### src/rtl/icache.sv
// icache: direct-mapped, 16 one-word frames, read-only instruction cache.
// Define ICACHE_STATS_EN to build the saturating hit/miss performance counters.
module icache (
   input  logic        CLK,
   input  logic        nRST,
   input  logic        imemREN,
   input  logic [31:0] imemaddr,
   output logic        ihit,
   output logic [31:0] imemload,
   output logic        iREN,
   output logic [31:0] iaddr,
   input  logic        iwait,
   input  logic [31:0] iload,
   output logic [31:0] hit_count,
   output logic [31:0] miss_count
);
   localparam logic [0:0] IDLE  = 1'b0;
   localparam logic [0:0] FETCH = 1'b1;
   logic [0:0]  state_q, state_d;
   logic [31:0] miss_addr_q, miss_addr_d;
   logic [15:0] valid_q;
   logic [25:0] tag_q [16];
   logic [31:0] data_q [16];
   logic [3:0]  idx, fill_idx;
   logic        lookup_hit, miss, fill;
   assign idx        = imemaddr[5:2];
   assign fill_idx   = miss_addr_q[5:2];
   assign lookup_hit = valid_q[idx] && (tag_q[idx] == imemaddr[31:6]);
   assign ihit       = (state_q == IDLE) && imemREN && lookup_hit;
   assign imemload   = ihit ? data_q[idx] : '0;
   assign miss       = (state_q == IDLE) && imemREN && !lookup_hit;
   assign fill       = (state_q == FETCH) && !iwait;
   assign iREN       = (state_q == FETCH);
   assign iaddr      = iREN ? miss_addr_q : '0;
   always_comb begin
      state_d     = miss ? FETCH : fill ? IDLE : state_q;
      miss_addr_d = miss ? imemaddr : miss_addr_q;
   end
   always_ff @(posedge CLK) begin
      if (!nRST) begin
         state_q     <= IDLE;
         miss_addr_q <= '0;
         valid_q     <= '0;
         for (int i = 0; i < 16; i++) begin
            tag_q[i]  <= '0;
            data_q[i] <= '0;
         end
      end else begin
         state_q     <= state_d;
         miss_addr_q <= miss_addr_d;
         if (fill) begin
            valid_q[fill_idx] <= 1'b1;
            tag_q[fill_idx]   <= miss_addr_q[31:6];
            data_q[fill_idx]  <= iload;
         end
      end
   end
`ifdef ICACHE_STATS_EN
   logic [31:0] hit_count_q, miss_count_q;
   always_ff @(posedge CLK) begin
      if (!nRST) begin
         hit_count_q  <= '0;
         miss_count_q <= '0;
      end else begin
         if (ihit && hit_count_q != '1) hit_count_q <= hit_count_q + 32'd1;
         if (miss && miss_count_q != '1) miss_count_q <= miss_count_q + 32'd1;
      end
   end
   assign hit_count  = hit_count_q;
   assign miss_count = miss_count_q;
`else
   assign hit_count  = '0;
   assign miss_count = '0;
`endif
endmodule
### config.mk
export PLATFORM = ihp-sg13g2
export DESIGN_NAME = icache
export DESIGN_NICKNAME = d
export VERILOG_FILES = /design/src/rtl/icache.sv
export SDC_FILE = /design/constraint.sdc
export NUM_CORES = 1
export LEC_CHECK = 0
export BUFFER_PORTS_ARGS = -buffer_cell sg13g2_buf_2
export CAP_MARGIN = 20
export CORE_ASPECT_RATIO = 1.25
export CORE_MARGIN = 35
export CORE_UTILIZATION = 50
export CTS_CLUSTER_DIAMETER = 120
export CTS_CLUSTER_SIZE = 8
export DETAILED_ROUTE_END_ITERATION = 7
export GPL_ROUTABILITY_DRIVEN = 0
export GPL_TIMING_DRIVEN = 1
export HOLD_SLACK_MARGIN = 0.15
export MAX_ROUTING_LAYER = Metal4
export PLACE_DENSITY = 0.77
export SLEW_MARGIN = 20
export SYNTH_ARGS = -nofsm -noshare
export SYNTH_HDL_FRONTEND = slang
export SYNTH_SLANG_ARGS = --single-unit
### constraint.sdc
create_clock -name CLK -period 4 [get_ports CLK]
set_input_delay 0.8 -clock CLK [delete_from_list [all_inputs] [get_ports CLK]]
set_output_delay 0.8 -clock CLK [all_outputs]
set_load 0.03 [all_outputs]
After elaboration in Yosys (flattened, before gate mapping)
Memory sizes are Yosys's and may differ from the RTL's.
Cells that the tools add are included.
{"block": "word_totals", "out_inout_bits": 130, "ram_bits": 928, "in_bits": 68, "mem_count": 2, "word_cells": 40, "ff_bits": 49}
{"name": "data_q", "words": 16, "width": 32, "rd": 1, "rd_clocked_by_memory_dff": 0, "wr": 16, "line": "23", "rtl": "logic [31:0] data_q [16];"}
{"name": "tag_q", "words": 16, "width": 26, "rd": 1, "rd_clocked_by_memory_dff": 0, "wr": 16, "line": "22", "rtl": "logic [25:0] tag_q [16];"}
{"block": "op_classes", "n_eq_ne": 1, "order_cmp": 3, "bitwise_logic": 2, "reduce_logical": 11, "mux": 18}
{"cell": "two-way mux 32 bit", "count": 3}
{"cell": "OR reduction 32 bit", "count": 1}
{"cell": "== test 26 bit", "count": 1}
{"cell": "two-way mux 26 bit", "count": 1}
{"cell": "OR reduction 26 bit", "count": 1}
{"cell": "OR 16 bit", "count": 1}
{"cell": "< comparator 4 x 5 -> 1 bit (second input constant)", "count": 2}
{"cell": "two-way mux 1 bit", "count": 10}
{"cell": "two-way mux 4 bit", "count": 2}
{"cell": "logical AND 1 bit", "count": 6}
{"cell": "binary-select mux 1 bit (select 4 bit)", "count": 1}
{"cell": "demux 1 bit (select 4 bit)", "count": 1}
{"cell": ">= comparator 4 x 1 -> 1 bit (second input constant)", "count": 1}
{"cell": "zero test 1 bit", "count": 2}
{"cell": "nonzero test 2 bit", "count": 1}
{"cell": "inverter 1 bit", "count": 1}

Depth between registers and ports, before layout
{"block": "depth", "word_depth": 7, "depth_mapped": 15, "mapped_depth_nobuf": 8}

Worst setup path after synthesis
No wires, ideal clock.
{"block": "synth_timing", "path_type": "in2out", "start": "input imemaddr[4]", "end": "output imemload[0]", "required_time_ps": 3200, "slack_ps": 746, "cell_stages": 12, "arrival_time_ps": 2454, "n_path_buf": 5, "path_cell_list": "buf_8 buf_16 buf_8 mux4_1 mux4_1 xnor2_1 nand4_1 or4_1 buf_4 or4_1 buf_8 nor2b_1"}
{"block": "synth_via", "elab_chain_len": 5, "word_cells_on_any_way": 8, "classes_between": "1 x eq/ne; 3 x mux; 2 x reduce/logical; 2 x memory"}
{"element": "start: declaration", "line": "7", "rtl": "input logic [31:0] imemaddr,"}
{"element": "memory (16 x 26 bit) / binary-select mux 1 bit (select 4 bit) (equally long branches)"}
{"element": "== test 26 bit / two-way mux 1 bit (equally long branches)", "line": "28", "rtl": "assign lookup_hit = valid_q[idx] && (tag_q[idx] == imemaddr[31:6]);"}
{"element": "logical AND 1 bit", "line": "28"}
{"element": "logical AND 1 bit", "line": "29", "rtl": "assign ihit = (state_q == IDLE) && imemREN && lookup_hit;"}
{"element": "two-way mux 32 bit *", "line": "30", "rtl": "assign imemload = ihit ? data_q[idx] : '0;"}
{"element": "end: declaration", "line": "9", "rtl": "output logic [31:0] imemload,"}
Every way passes the cells marked *; elsewhere a longest branch is shown, timed or not. The select of a mux whose other input is x is not followed.

Worst setup path in the final report
{"block": "layout_timing", "start": "input imemaddr[4]", "end": "output imemload[21]"}
The elaborated chain is that of the path after synthesis.

==> run metrics <==
status finished, violations left; failing checks fanout limit; fin worst setup slack between 0.15 and 0.2 ns; antenna diode count 0; YS warnings 1; area of the multi-input gates 0.03816 mm2; area grow syn2layout 19.12%; Setup violations, final 0; wl on Metal2 approximately 110000 um; fillers 9043; FF+latch count, synth 977; register area 0.04786 mm2; Area after DPL between 0.1 and 0.15 mm2; Worst Hold Launch data_q[9][13]; R2R setup slack around 1.5 ns; Startpoint Class primary input; top cell type's share of synthesized area 52.13%; clock share of power 39.8%; Final Util 59.94%; reg2reg start tag_q[4][25]; worst-case clock buffer depth 4; max-fanout violation count 1; first-pass GRT wire length slightly above 300000 um; Syn Area/Cell 17.43 um2; DRC Markers 0; share of layout cells above drive strength 1 6.563%; Final Hold Fails 0; Reg2Reg Depth 12; P_sw 3843 uW; CTS tree built; clock sink count a little under 1000; Total Routed Length 202100 um; Finished Cell Area approximately 0.11 mm2; Comb power frac 4.7%; Rows around 130; leakage power between 5 and 6 uW; maxcap violations 0; Post-Synthesis Cell Area slightly above 0.09 mm2; hold path endpoint data_q[9][13]; Seq/Total Area, Yosys between 50% and 60%; switching share of total power 15.94%; CP arrival 3.04 ns; top_reg_cell synth dfrbpq_1; Top Metal Used Metal4; TNS Setup 0 ns; Post-Syn Instances 5268; Die Wd ~450 um; Iter 0 DRT Violations roughly 2500; Pint 20270 uW; Num CTS Buffers 172; Slew Viols, Final 0; clock slew at reported path FFs 0.02 ns; type of the worst setup path in2out; RSZ-0062 raised after global routing no; Seq pwr share a little under three fifths; VDD IR max 7.588 mV; Tot GR Track Use ~14%; ANT nets after route 0; vias in the first global route 41040; fmax 0.2604 GHz; hold path depth 2; Pwr per Cell Area 220.5 mW/mm2; worst slack, placed -0.1022 ns; Die ar. 0.2489 mm2; initial antenna violation count 0; tap cells 0; Tightest Pin Transition 1.082 ns; Initial Utilization 50.32%; Worst Hold Class reg2reg; port buffer count roughly 130; largest net degree at the start of global routing 17; FF-to-FF End miss_addr_q[8]; Unique masters post-synth 37; DP HPWL 155200 um; Clock Latency Late Sink 0.41 ns; final setup skew 0.01661 ns; WL per Instance about 30 um; Core Region 0.1824 mm2; largest area contributor in the netlist dfrbpq_1; nets 6843; Final period util 96.00%; Overflow after GRT 0; vias per cell 6.076; drt first pass iters 5; Clk Tree Root Cell buf_16; slew margin rel. 56.85%; Req. time, crit path ~3.2 ns; total number of vias 41200; Ports 198; Metal4 WL post-DR 11500 um; largest fanout on the critical path 8; H-tree depth 5; post-route minimum period 3.840 ns; DR WL Metal3 84810 um; Setup crit end kind output pin; top post-synthesis cells by area dfrbpq_1 52%, nand2_1 15%, mux4_1 10%, o21ai_1 9.6%, buf_1 4.3%; die height ~550 um
Yosys cell counts (all sizes together), types with 11 or more instances:
| library cell | count |
|---|---|
| nand2 | 1908 |
| dfrbpq | 977 |
| o21ai | 974 |
| buf | 651 |
| mux4 | 251 |
| mux2 | 76 |
| nor2 | 65 |
| nor2b | 46 |
| nand3 | 44 |
| a21oi | 39 |
| and3 | 39 |
| and2 | 36 |
| or4 | 34 |
| xnor2 | 20 |
| a21o | 18 |
| xor2 | 16 |
| inv | 11 |
| nand2b | 11 |
| nor3 | 11 |
critical path, cell delays in order:
cell and delay (ns):
buf_4 0.14, buf_8 0.13, buf_4 0.14, mux4_1 0.24, mux2_1 0.13, xnor2_1 0.13
mux2_2 0.16, nand4_1 0.20, or4_1 0.25, or4_1 0.17, buf_4 0.11, buf_8 0.10
buf_4 0.11, nor2b_2 0.06, buf_2 0.13
timing repair:
action / in CTS / in global routing
pin swaps: 1 / 1
hold buffers: 0 / 0
hold endpoints to repair: 0 / 0
setup endpoints to repair: 28 / 27
setup buffers: 1 / 0
gates resized for setup: 1 / 8
stage by stage:
step	instances	power (uW)	hold WS, ns
floorplan	6307	14320	0.2700
global placement	6600	14570	0.2803
detailed placement	6600	14580	0.2850
CTS	6780	24070	0.2922
global route	6780	24550	0.3016
finish	6780	24110	0.2896
layout by cell type (no fill, tap or decap), types with 75 or more instances in the layout:
cell type and instances:
mux4_1 251, tiehi 977, dfrbpq_1 977, o21ai_1 974, buf_16 178, mux2_1 75
buf_1 717, buf_2 192, nand2_1 1908
area by class of cell:
| class | instances | area share (%) |
|---|---|---|
| Timing Repair Buffer | 945 | 6.987 |
| Clock inverter | 1 | 0.006637 |
| Tie cell | 1041 | 6.909 |
| Clock buffer | 178 | 7.383 |
| Multi-Input combinational cell | 3627 | 34.89 |
| Sequential cell | 977 | 43.77 |
| Inverter | 11 | 0.05641 |
power by group through the flow:
| stage | Combinational [uW] | Sequential, uW | Clock (uW) |
|---|---|---|---|
| after floorplan | 864 | 13500 | 0 |
| after global placement | 1070 | 13500 | 0 |
| after detailed placement | 1080 | 13500 | 0 |
| after CTS | 1090 | 13400 | 9590 |
| after global routing | 1210 | 13400 | 9940 |
| final | 1120 | 13400 | 9600 |
how the worst max path moves through the flow:
stage                     depth (start not counted)           end        start  slack, ns
after floorplan                                  12   imemload[0]  imemaddr[4]       0.75
after global placement                           14  imemload[27]  imemaddr[4]      -0.06
after detailed placement                         14  imemload[21]  imemaddr[4]      -0.10
after CTS                                        16  imemload[21]  imemaddr[4]       0.09
after global routing                             16  imemload[21]  imemaddr[4]      0.003
final                                            15  imemload[21]  imemaddr[4]       0.16
flip-flops by register name, summed over array words and instances (netlist names):
register and count:
data_q 512, valid_q 16, miss_addr_q 32, iREN 1
tag_q 416
routing by layer:
| layer | vias up | GRT usage [%] |
|---|---|---|
| Metal1 | 20660 | - |
| Metal2 | 19010 | 25.62 |
| Metal4 | 0 | 0.6355 |
| Metal5 | - | - |
| Metal3 | 1527 | 15.54 |
cells by family (layout without fill, tap and decap cells):
group / Yosys count / in the layout / synth area share (%)
simple gates: 2216 / 2216 / 18.57
other cells: 2 / 1041 / 0.01581
mux: 327 / 327 / 11.92
xor+xnor: 36 / 36 / 0.5692
flops: 977 / 977 / 52.13
buf+inv: 662 / 1135 / 6.299
compound gates: 1048 / 1048 / 10.49
Power figures use the tool's default switching activity.
